--- src/rtl/score_pkg.sv ---
// Shared constants, state encodings and helpers for the score/level display block.
package score_pkg;

    // Active-low seven-segment codes, bit order {dp,g,f,e,d,c,b,a}; dp always off.
    localparam logic [7:0] SEG_0     = 8'hC0;
    localparam logic [7:0] SEG_1     = 8'hF9;
    localparam logic [7:0] SEG_2     = 8'hA4;
    localparam logic [7:0] SEG_3     = 8'hB0;
    localparam logic [7:0] SEG_4     = 8'h99;
    localparam logic [7:0] SEG_5     = 8'h92;
    localparam logic [7:0] SEG_6     = 8'h82;
    localparam logic [7:0] SEG_7     = 8'hF8;
    localparam logic [7:0] SEG_8     = 8'h80;
    localparam logic [7:0] SEG_9     = 8'h90;
    localparam logic [7:0] SEG_S     = 8'h92;
    localparam logic [7:0] SEG_L     = 8'hC7;
    localparam logic [7:0] SEG_BLANK = 8'hFF;

    // Base points indexed by (lines cleared - 1), stored as a single BCD digit.
    localparam logic [3:0] BASE_PTS [0:3] = '{4'd1, 4'd3, 4'd5, 4'd8};

    typedef enum logic [1:0] {AdIdle, AdAdd, AdNext} add_state_e;
    typedef enum logic [1:0] {ShLoad, ShShift, ShGap} shift_state_e;

    // Non-decimal codes show as blank rather than garbage.
    function automatic logic [7:0] bcd2seg(input logic [3:0] digit);
        logic [7:0] seg;
        case (digit)
            4'd0:    seg = SEG_0;
            4'd1:    seg = SEG_1;
            4'd2:    seg = SEG_2;
            4'd3:    seg = SEG_3;
            4'd4:    seg = SEG_4;
            4'd5:    seg = SEG_5;
            4'd6:    seg = SEG_6;
            4'd7:    seg = SEG_7;
            4'd8:    seg = SEG_8;
            4'd9:    seg = SEG_9;
            default: seg = SEG_BLANK;
        endcase
        return seg;
    endfunction

endpackage

--- src/rtl/seg_serializer.sv ---
// Shifts a 64-bit segment frame MSB first to the serial segment driver, then idles a gap.
module seg_serializer
    import score_pkg::*;
#(
    parameter int unsigned CLK_DIV     = 4,
    parameter int unsigned REFRESH_GAP = 1024
) (
    input  logic        clk,
    input  logic        rst,
    input  logic [63:0] frame_i,
    output logic        seg_clk_o,
    output logic        seg_clr_o,
    output logic        seg_dt_o,
    output logic        seg_en_o
);

    localparam int unsigned DivW = (CLK_DIV > 1) ? $clog2(CLK_DIV) : 1;
    localparam int unsigned GapW = (REFRESH_GAP > 1) ? $clog2(REFRESH_GAP) : 1;
    localparam logic [DivW-1:0] DivLast = DivW'(CLK_DIV - 1);
    localparam logic [GapW-1:0] GapLast = GapW'(REFRESH_GAP - 1);

    shift_state_e    state_q, state_d;
    logic [63:0]     sh_q, sh_d;
    logic [5:0]      bit_q, bit_d;
    logic [DivW-1:0] div_q, div_d;
    logic [GapW-1:0] gap_q, gap_d;
    logic            sclk_q, sclk_d;
    logic            dt_q, dt_d;
    logic            clr_q, en_q;

    // Next-state: snapshot, clock-divided shift with data changing on the falling phase, gap.
    always_comb begin
        state_d = state_q;
        sh_d    = sh_q;
        bit_d   = bit_q;
        div_d   = div_q;
        gap_d   = gap_q;
        sclk_d  = sclk_q;
        dt_d    = dt_q;
        unique case (state_q)
            ShLoad: begin
                // Whole frame captured at once so a score update cannot tear the display.
                sh_d    = frame_i;
                dt_d    = frame_i[63];
                bit_d   = '0;
                div_d   = '0;
                sclk_d  = 1'b0;
                state_d = ShShift;
            end
            ShShift: begin
                if (div_q == DivLast) begin
                    div_d = '0;
                    if (!sclk_q) begin
                        sclk_d = 1'b1;
                    end else begin
                        sclk_d = 1'b0;
                        if (bit_q == 6'd63) begin
                            dt_d    = 1'b0;
                            gap_d   = '0;
                            state_d = ShGap;
                        end else begin
                            bit_d = bit_q + 6'd1;
                            sh_d  = {sh_q[62:0], 1'b0};
                            dt_d  = sh_q[62];
                        end
                    end
                end else begin
                    div_d = div_q + DivW'(1);
                end
            end
            ShGap: begin
                if (gap_q == GapLast) begin
                    state_d = ShLoad;
                end else begin
                    gap_d = gap_q + GapW'(1);
                end
            end
            default: state_d = ShLoad;
        endcase
    end

    // State register; clear and enable release to 1 on the first clock after reset.
    always_ff @(posedge clk or posedge rst) begin
        if (rst) begin
            state_q <= ShLoad;
            sh_q    <= '0;
            bit_q   <= '0;
            div_q   <= '0;
            gap_q   <= '0;
            sclk_q  <= 1'b0;
            dt_q    <= 1'b0;
            clr_q   <= 1'b0;
            en_q    <= 1'b0;
        end else begin
            state_q <= state_d;
            sh_q    <= sh_d;
            bit_q   <= bit_d;
            div_q   <= div_d;
            gap_q   <= gap_d;
            sclk_q  <= sclk_d;
            dt_q    <= dt_d;
            clr_q   <= 1'b1;
            en_q    <= 1'b1;
        end
    end

    assign seg_clk_o = sclk_q;
    assign seg_dt_o  = dt_q;
    assign seg_clr_o = clr_q;
    assign seg_en_o  = en_q;

endmodule

--- src/rtl/score_level_display.sv ---
// Saturating BCD score accumulator with level tracking and serial seven-segment output.
module score_level_display
    import score_pkg::*;
#(
    parameter int unsigned DIGITS          = 4,
    parameter int unsigned LINES_PER_LEVEL = 10,
    parameter int unsigned CLK_DIV         = 4,
    parameter int unsigned REFRESH_GAP     = 1024
) (
    input  logic                  clk,
    input  logic                  rst,
    input  logic                  hit,
    input  logic [1:0]            lineCount,
    input  logic                  mode,
    output logic [4*DIGITS-1:0]   score,
    output logic [3:0]            level,
    output logic                  busy,
    output logic                  SEGCLK,
    output logic                  SEGCLR,
    output logic                  SEGDT,
    output logic                  SEGEN
);

    localparam logic [2:0] LastDig = 3'(DIGITS - 1);
    localparam logic [8:0] Lpl     = 9'(LINES_PER_LEVEL);

    add_state_e          state_q, state_d;
    logic [4*DIGITS-1:0] score_q, score_d;
    logic [3:0]          level_q, level_d;
    logic [7:0]          lines_q, lines_d;
    logic [3:0]          base_q, base_d;
    logic [1:0]          lc_q, lc_d;
    logic [3:0]          passes_q, passes_d;
    logic [2:0]          dig_q, dig_d;
    logic                carry_q, carry_d;
    logic                sat_q, sat_d;
    logic                pend_q, pend_d;
    logic [1:0]          pend_lc_q, pend_lc_d;

    logic                start;
    logic [1:0]          src_lc;
    logic [3:0]          cur, addend, digit;
    logic [4:0]          sum5;
    logic                cout;
    logic [8:0]          sum9;
    logic [63:0]         frame;

    // A waiting pending award takes priority over a fresh hit in IDLE.
    assign start  = (state_q == AdIdle) && (hit || pend_q);
    assign src_lc = pend_q ? pend_lc_q : lineCount;
    assign busy   = (state_q != AdIdle) || start;

    // Adder next-state: digit-serial BCD add repeated once per (level+1) pass.
    always_comb begin
        state_d   = state_q;
        score_d   = score_q;
        level_d   = level_q;
        lines_d   = lines_q;
        base_d    = base_q;
        lc_d      = lc_q;
        passes_d  = passes_q;
        dig_d     = dig_q;
        carry_d   = carry_q;
        sat_d     = sat_q;
        pend_d    = pend_q;
        pend_lc_d = pend_lc_q;

        cur    = score_q[4*dig_q +: 4];
        addend = (dig_q == 3'd0) ? base_q : 4'd0;
        sum5   = {1'b0, cur} + {1'b0, addend} + {4'd0, carry_q};
        cout   = (sum5 > 5'd9);
        digit  = cout ? 4'(sum5 - 5'd10) : sum5[3:0];
        sum9   = {1'b0, lines_q} + {7'd0, lc_q} + 9'd1;

        // One-deep slot: refilled as it drains, otherwise extra hits while busy are dropped.
        if (start && pend_q) begin
            pend_d    = hit;
            pend_lc_d = lineCount;
        end else if ((state_q != AdIdle) && hit && !pend_q) begin
            pend_d    = 1'b1;
            pend_lc_d = lineCount;
        end

        unique case (state_q)
            AdIdle: begin
                if (start) begin
                    base_d   = BASE_PTS[src_lc];
                    lc_d     = src_lc;
                    passes_d = level_q + 4'd1;
                    dig_d    = '0;
                    carry_d  = 1'b0;
                    state_d  = AdAdd;
                end
            end
            AdAdd: begin
                if (!sat_q) begin
                    score_d[4*dig_q +: 4] = digit;
                    carry_d = cout;
                end
                if (dig_q == LastDig) begin
                    if (cout && !sat_q) begin
                        score_d = {DIGITS{4'h9}};
                        sat_d   = 1'b1;
                    end
                    state_d = AdNext;
                end else begin
                    dig_d = dig_q + 3'd1;
                end
            end
            AdNext: begin
                passes_d = passes_q - 4'd1;
                dig_d    = '0;
                carry_d  = 1'b0;
                if (passes_q == 4'd1) begin
                    if (sum9 >= Lpl) begin
                        lines_d = 8'(sum9 - Lpl);
                        if (level_q != 4'd9) begin
                            level_d = level_q + 4'd1;
                        end
                    end else begin
                        lines_d = sum9[7:0];
                    end
                    state_d = AdIdle;
                end else begin
                    state_d = AdAdd;
                end
            end
            default: state_d = AdIdle;
        endcase
    end

    // Adder state register; reset discards any partial score.
    always_ff @(posedge clk or posedge rst) begin
        if (rst) begin
            state_q   <= AdIdle;
            score_q   <= '0;
            level_q   <= '0;
            lines_q   <= '0;
            base_q    <= '0;
            lc_q      <= '0;
            passes_q  <= '0;
            dig_q     <= '0;
            carry_q   <= 1'b0;
            sat_q     <= 1'b0;
            pend_q    <= 1'b0;
            pend_lc_q <= '0;
        end else begin
            state_q   <= state_d;
            score_q   <= score_d;
            level_q   <= level_d;
            lines_q   <= lines_d;
            base_q    <= base_d;
            lc_q      <= lc_d;
            passes_q  <= passes_d;
            dig_q     <= dig_d;
            carry_q   <= carry_d;
            sat_q     <= sat_d;
            pend_q    <= pend_d;
            pend_lc_q <= pend_lc_d;
        end
    end

    // Frame image: title glyph in byte 7, value right-justified, blanks elsewhere.
    always_comb begin
        frame = '1;
        if (mode) begin
            frame[63:56] = SEG_L;
            frame[7:0]   = bcd2seg(level_q);
        end else begin
            frame[63:56] = SEG_S;
            for (int i = 0; i < int'(DIGITS); i++) begin
                frame[8*i +: 8] = bcd2seg(score_q[4*i +: 4]);
            end
        end
    end

    seg_serializer #(
        .CLK_DIV     (CLK_DIV),
        .REFRESH_GAP (REFRESH_GAP)
    ) u_seg_serializer (
        .clk       (clk),
        .rst       (rst),
        .frame_i   (frame),
        .seg_clk_o (SEGCLK),
        .seg_clr_o (SEGCLR),
        .seg_dt_o  (SEGDT),
        .seg_en_o  (SEGEN)
    );

    assign score = score_q;
    assign level = level_q;

endmodule

--- config.mk ---
export PLATFORM = ihp-sg13g2
export DESIGN_NAME = score_level_display
export DESIGN_NICKNAME = d
export VERILOG_FILES = /design/src/rtl/score_pkg.sv /design/src/rtl/seg_serializer.sv /design/src/rtl/score_level_display.sv
export SDC_FILE = /design/constraint.sdc
export NUM_CORES = 1
export LEC_CHECK = 0
export BUFFER_PORTS_ARGS = -buffer_cell sg13g2_buf_2
export CAP_MARGIN = 20
export CELL_PAD_IN_SITES_DETAIL_PLACEMENT = 2
export CELL_PAD_IN_SITES_GLOBAL_PLACEMENT = 2
export CORE_UTILIZATION = 44
export DETAILED_ROUTE_END_ITERATION = 8
export PLACE_DENSITY = 0.95
export SLEW_MARGIN = 10
export SYNTH_ARGS = -nofsm -noshare
export SYNTH_HDL_FRONTEND = slang
export SYNTH_SLANG_ARGS = --single-unit
--- constraint.sdc ---
create_clock -name clk -period 5.3 [get_ports clk]
set_clock_uncertainty 0.15 [all_clocks]
set_input_delay 1.06 -clock clk [delete_from_list [all_inputs] [get_ports clk]]
set_output_delay 1.06 -clock clk [all_outputs]
set_load 0.03 [all_outputs]
; Yosys cells after proc, flatten, opt, wreduce, memory -nomap -nowiden
; Memory sizes are Yosys's and may differ from the RTL's.
; Cells that the tools add are included.
; Widths: inputs -> output; s select.
[totals]
ff_bits = 134
memories = 5
rom_bits = 560
elab_cells = 153
out_inout_bits = 25
inputBits = 6
[op_classes]
add_sub_neg = 13
reduce_logical = 31
mux = 57
n_eq_ne = 20
shift = 3
magnitude_cmp = 3
n_bitwise = 1
[mem_list]
columns = memory, words, width, read_ports, rd_ports_with_merged_regs, write_ports, line
row1 = (no name shown), 16, 7, 1, 0, 0, score_pkg.sv:28  ; case (digit)
row2 = (no name shown), 16, 7, 1, 0, 0, score_pkg.sv:28
row3 = (no name shown), 16, 7, 1, 0, 0, score_pkg.sv:28
row4 = (no name shown), 16, 7, 1, 0, 0, score_pkg.sv:28
row5 = (no name shown), 16, 7, 1, 0, 0, score_pkg.sv:28
[ops]
columns = operator, count
row1 = $mux 63, 3
row2 = $pmux 63 s2, 1
row3 = $mux 16, 3
row4 = $mux 10, 4
row5 = $neg 5->34, 1
row6 = $shift 4x34->16 const A, 1
row7 = $shiftx 4x34->16, 1
row8 = $mux 24, 1
row9 = $mux 2, 10
row10 = $mux 4, 5
row11 = $pmux 10 s2, 1
row12 = $mux 6, 3
row13 = $bwmux 16, 1
row14 = $mux 8, 2
row15 = $shiftx 16x6->4, 1
row16 = $ne 2x2->1 const B, 6
row17 = $pmux 2 s3, 2
row18 = $pmux 6 s2, 1
row19 = $reduce_and 3->1, 4
row20 = $reduce_and 4->1, 3
row21 = $add 10x1->10 const B, 1
row22 = $eq 10x10->1 const B, 1
row23 = $mux 1, 10
row24 = $reduce_and 2->1, 5
row25 = 38 further kinds, 57

; Longest topological paths before layout
; Gate-level depths: netlist of run 1.
[logic_depth]
word_depth = 11
ltp_mapped = 12
ltp_nobuf = 9

; By module
; A second synthesis of run 1 with hierarchy kept.
[hier_totals]
hier_cells = 1143
hier_area_um2 = 16074.0
[modules_own_cells]
columns = module, seq_area_each_um2, cells_each, instances, area_each_um2
row1 = seg_serializer, 4213.0, 558, 1, 8559.6
row2 = score_level_display, 2351.5, 585, 1, 7514.5

; Least setup slack after synthesis of run 1
; No wires, ideal clock.
[synth_path]
kind = input -> output
start = input hit
end = output busy
t_required_ns = 4.090
setup_slack_ns = 2.601
path_buffers = 1
t_arrival_ns = 1.489
path_stages = 4
cell_sequence = nor2_1 -> and2_1 -> buf_1 -> inv_1
[synth_via]
elab_chain_len = 3
[synth_rtl]
columns = item, line
row1 = start: declaration, score_level_display.sv:12  ; input logic hit,
row2 = $logic_or 1x1->1, score_level_display.sv:49  ; assign start = (state_q == AdIdle) && (hit || pend_q);
row3 = $logic_and 1x1->1, score_level_display.sv:49
row4 = $logic_or 1x1->1, score_level_display.sv:51  ; assign busy = (state_q != AdIdle) || start;
row5 = end: declaration, score_level_display.sv:17  ; output logic busy,
; No other way between the ends.

; Final worst setup path of run 1
; Ends and elaborated chain as after synthesis.

==> impl_metrics.env, run 1 <==
export IMPL_worstHoldPathCells=2
export IMPL_pin_count=31
export IMPL_clk_latency_ns=0.38
export IMPL_min_delay_path_class="reg2reg"
export IMPL_grt_overflow_total=0
export IMPL_critPathTopFamily="simple AND/OR/NAND/NOR gates"
export IMPL_most_common_layout_cells="134 x sg13g2_dfrbpq_1, 123 x sg13g2_o21ai_1, 85 x sg13g2_buf_1"
export IMPL_setup_repair_after_global_routing_missed_its_margin="no"
export IMPL_cellPowerDensity_nw_per_um2=175
export IMPL_grt_max_degree=17
export IMPL_tns_ns=0
export IMPL_avgSynthCellArea_sq_um=15.2
export IMPL_final_hold_viol_count=0
export IMPL_synth_top_cells_by_area="sg13g2_dfrbpq_1 48%, sg13g2_o21ai_1 8.2%, sg13g2_a21oi_1 4.9%, sg13g2_nand2_1 4.2%, sg13g2_a22oi_1 4.2%"
export IMPL_vias_per_cell=7.22
export IMPL_ff2ff_setup_slack_ns=2.55
export IMPL_power_leakage_nw=1020
export IMPL_violations="fanout limit"
export IMPL_synth_largest_area_cell="sg13g2_dfrbpq_1"
export IMPL_cpMostUsedCell="sg13g2_buf_2"
export IMPL_die_h_um=210
export IMPL_finalNetCount=994
export IMPL_worstReg2RegStart="dig_q[0]"
export IMPL_cts_max_level=5
export IMPL_std_cell_rows=46
export IMPL_hpwl_um=20700
export IMPL_worstPathRequired_ns=4.09
export IMPL_antenna_violating_nets_post_route=0
export IMPL_ir_worst_vdd_uv=3360
export IMPL_vias=7162
export IMPL_criticalPathCategory="in2out"
export IMPL_min_period_over_period_pct=54.5
export IMPL_initial_antenna_violation_count=0
export IMPL_tritoncts_clock_tree="done"
export IMPL_min_delay_start="u_seg_serializer.sh_q[18]"
export IMPL_reg2regPathDepth=11
export IMPL_fp_dieArea_sq_um=44300
export IMPL_cts_buffers_inserted=49
export IMPL_number_of_antenna_cells_inserted=0
export IMPL_most_frequent_standard_cell_in_the_layout_excluding_fill_and_tap_cells="sg13g2_dfrbpq_1"
export IMPL_dieWidth_um=210
export IMPL_drt_first_pass_iters=5
export IMPL_critPathArrivalTime_ns=1.68
export IMPL_clkSlewWorstSetupHoldPaths_ns=0.03
export IMPL_setup_viol_count_final=0
export IMPL_area_growth_synth_to_final_pct=13.0
export IMPL_n_tap_cell=0
export IMPL_worstMarginPinSlew_ns=0.523
export IMPL_worstPathMaxFanout=5
export IMPL_synth_ff_latch_count=134
export IMPL_final_max_slew_violation_count=0
export IMPL_post_cts_resize_count=0
export IMPL_wl_per_cell_um=35.7
export IMPL_grt_pass1_wl_um=56300
export IMPL_totalWireLength_um=35400
export IMPL_min_delay_worst_endpoint="u_seg_serializer.sh_q[18]"
export IMPL_cp_slowest_cell="sg13g2_and2_1"
export IMPL_via_count_of_the_first_global_routing_pass=7594
export IMPL_drt_drc_violations_left=0
export IMPL_minimum_period_implied_by_the_final_worst_setup_slack_ns=2.89
export IMPL_crit_path_end_kind="output port"
export IMPL_seq_area_frac_synth_pct=48.5
export IMPL_clockRootBuffer="sg13g2_buf_8"
export IMPL_final_util_pct=50.4
export IMPL_core_area_sq_um=30400
export IMPL_postSynthNetCount=898
export IMPL_initial_core_util_pct=44.6
export IMPL_crit_chain="buf_2 > nor2_1 > and2_1 > inv_1 > buf_2"
export IMPL_max_cap_viol_count=0
export IMPL_fmax_ghz=0.346
export IMPL_number_of_i_o_port_buffers=30
export IMPL_post_route_cells_drive_above_1_share_pct=9.07
export IMPL_netlist_instances=892
export IMPL_num_clock_sinks=134
export IMPL_post_cts_repair_setup_buffers=0
export IMPL_timing_rr_end="score[1]"
export IMPL_maxSlewHeadroom_pct=79.1
export IMPL_cts_hold_buffers=0
export IMPL_ctsLongestPathBuffers=3
export IMPL_gpl_final_weighted_congestion=0.500
export IMPL_synth_largest_type_area_fraction_pct=48.5
export IMPL_start_kind="input pin"
export IMPL_yosys_warnings=1
export IMPL_synth_lib_cells_used_distinct=39
export IMPL_drt_iter0_drc=512
export IMPL_grtUsageTotal_pct=10.9
export IMPL_synth_cell_area_sq_um=13500
export IMPL_status="finished with violations"
export IMPL_number_of_max_fanout_violations_in_the_final_report=1
export IMPL_critPathBufInv=3
export IMPL_critPathMaxStageDelay_ns=0.20
## state kept, by name, indices dropped and copies added (netlist names), 2 cells and up
| name | count |
|---|---|
| dig_q | 3 |
| passes_q | 4 |
| base_q | 4 |
| level | 4 |
| state_q | 2 |
| pend_lc_q | 2 |
| u_seg_serializer.bit_q | 6 |
| u_seg_serializer.state_q | 2 |
| lc_q | 2 |
| u_seg_serializer.sh_q | 63 |
| u_seg_serializer.gap_q | 10 |
| u_seg_serializer.div_q | 2 |
| score | 16 |
| lines_q | 8 |
## per-stage QoR
step	total power, mW	setup WS [ns]	cell area [sq um]	hold WS (ns)	cells
floorplan	1.37	1.59	13500	0.112	892
global placement	1.37	2.48	13800	0.123	937
detailed placement	1.37	2.45	13800	0.128	937
CTS	2.68	2.41	15300	0.138	992
global route	2.73	2.34	15300	0.136	992
finish	2.68	2.41	15300	0.136	992
## worst min-delay path: stages, from the launching register on
cell	delay, ns
sg13g2_dfrbpq_1	0.18
sg13g2_nand2_1	0.04
sg13g2_o21ai_1	0.04
## cell type report
cell class                      instances  area (sq um)
Clock buffer                           49          1500
Clock inverter                          6          32.7
Fill cell                            1903         15100
Inverter                               79           432
Multi-Input combinational cell        608          5880
Sequential cell                       134          6560
Tie cell                                1          7.26
Timing Repair Buffer                  115           889
## routing by layer
layer	GRT usage, %	vias up	routed length, um
Metal1	-	3375	-
Metal2	30.8	3589	20600
Metal3	14.3	192	13500
Metal4	0.420	6	1200
Metal5	0	-	49
## cell usage after synthesis, drive strengths merged
master / n
or4: 2
or3: 2
nor2b: 17
a221oi: 11
and4: 1
and3: 7
nand4: 4
a21oi: 73
dfrbpq: 134
a22oi: 52
tiehi: 1
nand3b: 4
xnor2: 13
nor3: 25
nor4: 7
inv: 79
mux4: 3
nand2b: 26
or2: 8
nand3: 32
buf: 70
xor2: 5
mux2: 12
a21o: 17
o21ai: 123
and2: 12
nor2: 70
nand2: 82
## logic make-up (layout without fill, tap and decap cells)
family | after synthesis | count (layout) | synth area share (%)
compound gates | 276 | 276 | 20.1
buf+inv | 149 | 249 | 8.07
flops | 134 | 134 | 48.5
other cells | 1 | 1 | 0.0536
simple gates | 299 | 299 | 18.9
mux | 15 | 15 | 2.47
xor+xnor | 18 | 18 | 1.93
## report_power, final
part	switching, mW	total [mW]	internal, mW
clock network	0.416	1.31	0.898
logic	0.0255	0.0351	0.00944
registers	0.00367	1.33	1.33
## how the worst max path moves through the flow
stage,from,endpoint,slack [ns],cells past startpoint
after floorplan,rst,base_q[0],1.59,1
after global placement,hit,busy,2.48,5
after detailed placement,hit,busy,2.45,5
after CTS,hit,busy,2.41,5
after global routing,hit,busy,2.34,5
final,hit,busy,2.41,5
(Power assumes the default switching activity.)
==> run 2, diff against run 1 <==
Settings changed: CORE_UTILIZATION 44 to 41, PLACE_DENSITY 0.95 to 0.9.
Clock period 5.3 ns to 2.85 ns, I/O delays scaled along.
==> impl_metrics.env, run 2 (synthesis gave the netlist of run 1 again) <==
export IMPL_criticalPathCategory="reg2reg"
export IMPL_violations="fanout limit"
export IMPL_grt_pass1_wl_um=48200
export IMPL_clk_latency_ns=0.37
export IMPL_ctsLongestPathBuffers=3
export IMPL_drt_drc_violations_left=0
export IMPL_pwr_share_clk_pct=48.4
export IMPL_core_area_sq_um=32200
export IMPL_largest_reg_flops=63
export IMPL_combinationalPowerShare_pct=1.3
export IMPL_min_delay_path_class="reg2reg"
export IMPL_ff2ff_setup_slack_ns=0.36
export IMPL_vias_per_cell=6.69
export IMPL_cts_hold_buffers=0
export IMPL_tritoncts_clock_tree="done"
export IMPL_layoutNonFillerInstCount=994
export IMPL_cellPowerDensity_nw_per_um2=321
export IMPL_number_of_antenna_cells_inserted=0
export IMPL_vias=6651
export IMPL_filler_cell_count=2096
export IMPL_critPathMaxStageDelay_ns=0.23
export IMPL_wl_metal3_um=12300
export IMPL_clkSlewWorstSetupHoldPaths_ns=0.03
export IMPL_place_detailed_instances=939
export IMPL_number_of_max_fanout_violations_in_the_final_report=1
export IMPL_worstPathRequired_ns=2.94
export IMPL_initial_core_util_pct=42.0
export IMPL_max_cap_viol_count=0
export IMPL_via_count_of_the_first_global_routing_pass=7217
export IMPL_wl_metal4_um=465
export IMPL_n_tap_cell=0
export IMPL_most_common_layout_cells="134 x sg13g2_dfrbpq_1, 123 x sg13g2_o21ai_1, 85 x sg13g2_buf_1"
export IMPL_minimum_period_implied_by_the_final_worst_setup_slack_ns=2.49
export IMPL_initial_antenna_violation_count=0
export IMPL_post_route_cells_drive_above_1_share_pct=9.36
export IMPL_area_growth_synth_to_final_pct=13.2
export IMPL_most_frequent_standard_cell_in_the_layout_excluding_fill_and_tap_cells="sg13g2_dfrbpq_1"
export IMPL_final_hold_viol_count=0
export IMPL_grt_max_degree=17
export IMPL_crit_chain="buf_1 > buf_1 > mux4_1 > a21oi_1 > nor3_2 > buf_1 > nor2_1 > nor2b_1 > a21o_2 > nand3_1 > buf_1 > nand2_2 > and4_1"
export IMPL_clockRootBuffer="sg13g2_buf_8"
export IMPL_register_area_sq_um=6560
export IMPL_fp_dieArea_sq_um=47000
export IMPL_num_clock_sinks=134
export IMPL_total_switching_power_uw=761
export IMPL_post_cts_repair_setup_buffers=0
export IMPL_cts_max_level=5
export IMPL_internal_power_mw=4.15
export IMPL_hpwl_um=20800
export IMPL_ir_worst_vdd_uv=8750
export IMPL_largest_register="u_seg_serializer.sh_q"
export IMPL_antenna_violating_nets_post_route=0
export IMPL_drt_iter0_drc=318
export IMPL_placedInstanceArea_sq_um=13800
export IMPL_dieWidth_um=217
export IMPL_finalNetCount=996
export IMPL_start_kind="flip-flop"
export IMPL_wl_per_cell_um=29.9
export IMPL_worstHoldPathCells=2
export IMPL_power_frac_seq_pct=50.3
export IMPL_reg2regPathDepth=13
export IMPL_cts_buffers_inserted=49
export IMPL_pin_count=31
export IMPL_fmax_ghz=0.402
export IMPL_setup_viol_count_final=0
export IMPL_switching_share_of_power_pct=15.5
export IMPL_worst_hold_slack_ns=0.127
export IMPL_grt_overflow_total=0
export IMPL_crit_path_end_kind="flip-flop"
export IMPL_maxSlewHeadroom_pct=82.7
export IMPL_totalWireLength_um=29700
export IMPL_post_cts_resize_count=0
export IMPL_tns_ns=0
export IMPL_status="finished with violations"
export IMPL_die_h_um=217
export IMPL_final_max_slew_violation_count=0
export IMPL_power_leakage_nw=1130
export IMPL_worstPathMaxFanout=8
export IMPL_number_of_i_o_port_buffers=30
export IMPL_routedLengthmetal2_um=16900
export IMPL_cp_slowest_cell="sg13g2_buf_1"
export IMPL_min_period_over_period_pct=87.3
export IMPL_post_route_cell_area_sq_um=15300
export IMPL_critPathArrivalTime_ns=2.58
export IMPL_std_cell_rows=47
export IMPL_grtUsageTotal_pct=8.52
export IMPL_cpMostUsedCell="sg13g2_buf_1"
export IMPL_multi_input_comb_area_sq_um=5880
export IMPL_drt_first_pass_iters=4
export IMPL_gpl_final_weighted_congestion=0.484
export IMPL_worstMarginPinSlew_ns=0.434
export IMPL_place_ws_ns=0.439
export IMPL_setup_repair_after_global_routing_missed_its_margin="no"
export IMPL_layout_setup_ws_ns=0.362
run 2: critical path, delay by kind of cell (launching register included):
family | cells | cell delay (ns)
and+or+nand+nor | 6 | 0.72
muxes | 1 | 0.21
DFF | 1 | 0.22
AOI/OAI and AO/OA | 2 | 0.25
buffers and inverters | 4 | 0.80
run 2: metal layers:
metal / share of wire (%) / vias to the layer above / track usage [%]
Metal5: 0 / - / 0
Metal4: 1.6 / 0 / 0.0651
Metal3: 42 / 74 / 12.5
Metal2: 57 / 3196 / 22.7
Metal1: - / 3381 / -
run 2: power by group through the flow:
stage,sequential [mW],combinational [mW],clock (mW)
3_5_place_dp,2.49,0.0626,0
6_report,2.47,0.0622,2.38
2_1_floorplan,2.50,0.0370,0
4_1_cts,2.47,0.0637,2.40
5_1_grt,2.47,0.0707,2.50
3_3_place_gp,2.49,0.0599,0
run 2: layout make-up:
| class | count | area share (%) |
|---|---|---|
| clock buffers | 49 | 9.82 |
| clock inverters | 6 | 0.213 |
| inverters | 79 | 2.83 |
| multi-input cells | 608 | 38.3 |
| flip-flops and latches | 134 | 42.8 |
| tie cells | 1 | 0.0474 |
| repair buffers | 117 | 5.92 |
run 2: path summary, 6_finish.rpt:
kind | to | start
worst min-delay path | u_seg_serializer.sh_q[57] | u_seg_serializer.sh_q[56]
worst max register to register | score[1] | dig_q[1]
max in group asynchronous | u_seg_serializer.sh_q[1] | rst
worst max-delay path | score[1] | dig_q[1]
worst min register to register | u_seg_serializer.sh_q[57] | u_seg_serializer.sh_q[56]
min in group asynchronous | score[7] | rst
run 2: stage by stage:
step / util [%] / power [mW]
3_5_place_dp: 42.8 / 2.56
6_report: 47.5 / 4.92
2_1_floorplan: - / 2.53
4_1_cts: 47.5 / 4.94
3_3_place_gp: 42.8 / 2.55
5_1_grt: 47.5 / 5.04
==> run 3, diff against run 2 <==
Settings changed: ABC_AREA set to 1, CORE_UTILIZATION 41 to 40.
==> impl_metrics.env, run 3 <==
export IMPL_status="finished with violations"
export IMPL_violations="fanout limit"
export IMPL_min_delay_path_class="reg2reg"
export IMPL_min_period_over_period_pct=82.2
export IMPL_grt_max_degree=17
export IMPL_post_route_cell_area_sq_um=14700
export IMPL_via_count_of_the_first_global_routing_pass=6918
export IMPL_max_cap_viol_count=0
export IMPL_maxSlewHeadroom_pct=81.4
export IMPL_synth_largest_area_cell="sg13g2_dfrbpq_1"
export IMPL_setup_viol_count_final=0
export IMPL_gpl_final_weighted_congestion=0.489
export IMPL_largest_reg_flops=63
export IMPL_number_of_antenna_cells_inserted=0
export IMPL_pin_count=31
export IMPL_vias_per_cell=6.41
export IMPL_grtUsageTotal_pct=8.90
export IMPL_cpMostUsedCell="sg13g2_o21ai_1"
export IMPL_tns_ns=0
export IMPL_largest_register="u_seg_serializer.sh_q"
export IMPL_ff2ff_setup_slack_ns=0.51
export IMPL_post_cts_repair_setup_buffers=0
export IMPL_cts_hold_buffers=0
export IMPL_grt_pass1_wl_um=47400
export IMPL_finalNetCount=1007
export IMPL_clk_latency_ns=0.37
export IMPL_critPathMaxStageDelay_ns=0.20
export IMPL_place_ws_ns=0.579
export IMPL_wl_per_cell_um=29.7
export IMPL_grt_overflow_total=0
export IMPL_setup_repair_after_global_routing_missed_its_margin="no"
export IMPL_ir_worst_vdd_uv=9240
export IMPL_timing_rr_end="score[13]"
export IMPL_num_clock_sinks=134
export IMPL_synth_largest_type_area_fraction_pct=51.3
export IMPL_min_delay_start="lines_q[7]"
export IMPL_yosys_warnings=1
export IMPL_critPathLaunch="dig_q[0]"
export IMPL_fmax_ghz=0.427
export IMPL_core_area_sq_um=31000
export IMPL_drt_drc_violations_left=0
export IMPL_area_growth_synth_to_final_pct=15.1
export IMPL_critPathArrivalTime_ns=2.45
export IMPL_worstMarginPinSlew_ns=0.467
export IMPL_std_cell_rows=46
export IMPL_most_common_layout_cells="163 x sg13g2_inv_1, 142 x sg13g2_nand2_1, 134 x sg13g2_dfrbpq_1"
export IMPL_worstReg2RegStart="dig_q[0]"
export IMPL_tritoncts_clock_tree="done"
export IMPL_clkSlewWorstSetupHoldPaths_ns=0.03
export IMPL_initial_antenna_violation_count=0
export IMPL_final_hold_viol_count=0
export IMPL_postSynthNetCount=903
export IMPL_post_route_cells_drive_above_1_share_pct=11.2
export IMPL_antenna_violating_nets_post_route=0
export IMPL_most_frequent_standard_cell_in_the_layout_excluding_fill_and_tap_cells="sg13g2_inv_1"
export IMPL_dieWidth_um=214
export IMPL_cts_max_level=5
export IMPL_placedInstanceArea_sq_um=13200
export IMPL_crit_path_end_kind="flip-flop"
export IMPL_layout_setup_ws_ns=0.506
export IMPL_drt_first_pass_iters=4
export IMPL_synth_lib_cells_used_distinct=30
export IMPL_cell_with_the_most_instances_after_synthesis="sg13g2_inv_1"
export IMPL_hpwl_um=19800
export IMPL_synth_top_cells_by_area="sg13g2_dfrbpq_1 51%, sg13g2_nand2_1 8.1%, sg13g2_inv_1 6.7%, sg13g2_o21ai_1 6.7%, sg13g2_a22oi_1 5.1%"
export IMPL_ctsLongestPathBuffers=3
export IMPL_reg2regPathDepth=17
export IMPL_yosys_most_used_dff="sg13g2_dfrbpq_1"
export IMPL_final_max_slew_violation_count=0
export IMPL_synth_ff_latch_count=134
export IMPL_avgSynthCellArea_sq_um=14.3
export IMPL_min_delay_worst_endpoint="lines_q[7]"
export IMPL_minimum_period_implied_by_the_final_worst_setup_slack_ns=2.34
export IMPL_criticalPathCategory="reg2reg"
export IMPL_vias=6439
export IMPL_seq_area_frac_synth_pct=51.3
export IMPL_die_h_um=214
export IMPL_final_util_pct=47.4
export IMPL_initial_core_util_pct=41.2
export IMPL_number_of_max_fanout_violations_in_the_final_report=1
export IMPL_n_tap_cell=0
export IMPL_post_cts_resize_count=0
export IMPL_fp_dieArea_sq_um=45700
export IMPL_synth_cell_area_sq_um=12800
export IMPL_cts_buffers_inserted=49
export IMPL_netlist_instances=897
export IMPL_number_of_i_o_port_buffers=30
export IMPL_power_leakage_nw=1080
export IMPL_ys_top_cells_by_count="158 x sg13g2_inv_1, 142 x sg13g2_nand2_1, 134 x sg13g2_dfrbpq_1"
export IMPL_cp_slowest_cell="sg13g2_dfrbpq_1"
export IMPL_total_chip_power_mw=7.55
export IMPL_clockRootBuffer="sg13g2_buf_8"
export IMPL_totalWireLength_um=29900
export IMPL_worstPathMaxFanout=8
export IMPL_worstPathRequired_ns=2.95
export IMPL_crit_chain="buf_1 > inv_2 > nor2_2 > inv_2 > o21ai_1 > a221oi_1 > nor2_1 > inv_1 > o21ai_1 > inv_1 > a21oi_1 > nand2_2 > xnor2_1 > nand2_2 > o21ai_1 > nand2_1 > nand2_1"
export IMPL_drt_iter0_drc=270
export IMPL_cellPowerDensity_nw_per_um2=513
export IMPL_start_kind="flip-flop"
export IMPL_worstHoldPathCells=1
## run 3: stage by stage
step / cells / hold WS, ns
after floorplan: 897 / 0.107
after global placement: 950 / 0.115
after detailed placement: 950 / 0.121
after CTS: 1005 / 0.129
after global routing: 1005 / 0.149
final: 1005 / 0.129
## run 3: how the worst max path moves through the flow
stage               depth (start not counted)   endpoint  slack [ns]
floorplan                                   1  base_q[0]        0.75
global placement                           16  score[13]        0.69
CTS                                        19  score[13]        0.54
global route                               19  score[13]        0.28
finish                                     17  score[13]        0.51
detailed placement                         16  score[13]        0.58
## run 3: cell type report
class                      count  area (sq um)
fill                        2046         16300
sequential                   134          6560
multi-input combinational    565          5030
clock buffer                  49          1500
inverter                     166           924
timing repair buffer          84           670
clock inverter                 6          32.7
tie                            1          7.26
## run 3: routing by layer
metal / GRT usage, % / part of all wire [%] / routed length, um
Metal2: 23.4 / 56 / 16800
Metal5: 0 / 0 / 0
Metal4: 0.145 / 2.4 / 717
Metal3: 13.1 / 42 / 12400
## run 3: critical path: cells and delay by family (launching register included)
family	cells	cell delay (ns)
xor+xnor	1	0.20
buf+inv	5	0.47
flops	1	0.20
simple gates	6	0.64
compound gates	5	0.57
## run 3: power breakdown
group	switching [mW]	internal (mW)	total, mW
registers	0.224	2.88	3.10
logic	1.40	0.644	2.05
clock network	0.734	1.67	2.40
total	2.36	5.19	7.55
## run 3: logic make-up after synthesis
group,synth area share [%]
flops,51.3
buf+inv,9.33
mux,0.142
compound gates,17.6
other cells,0.0567
simple gates,19.7
xor+xnor,1.82
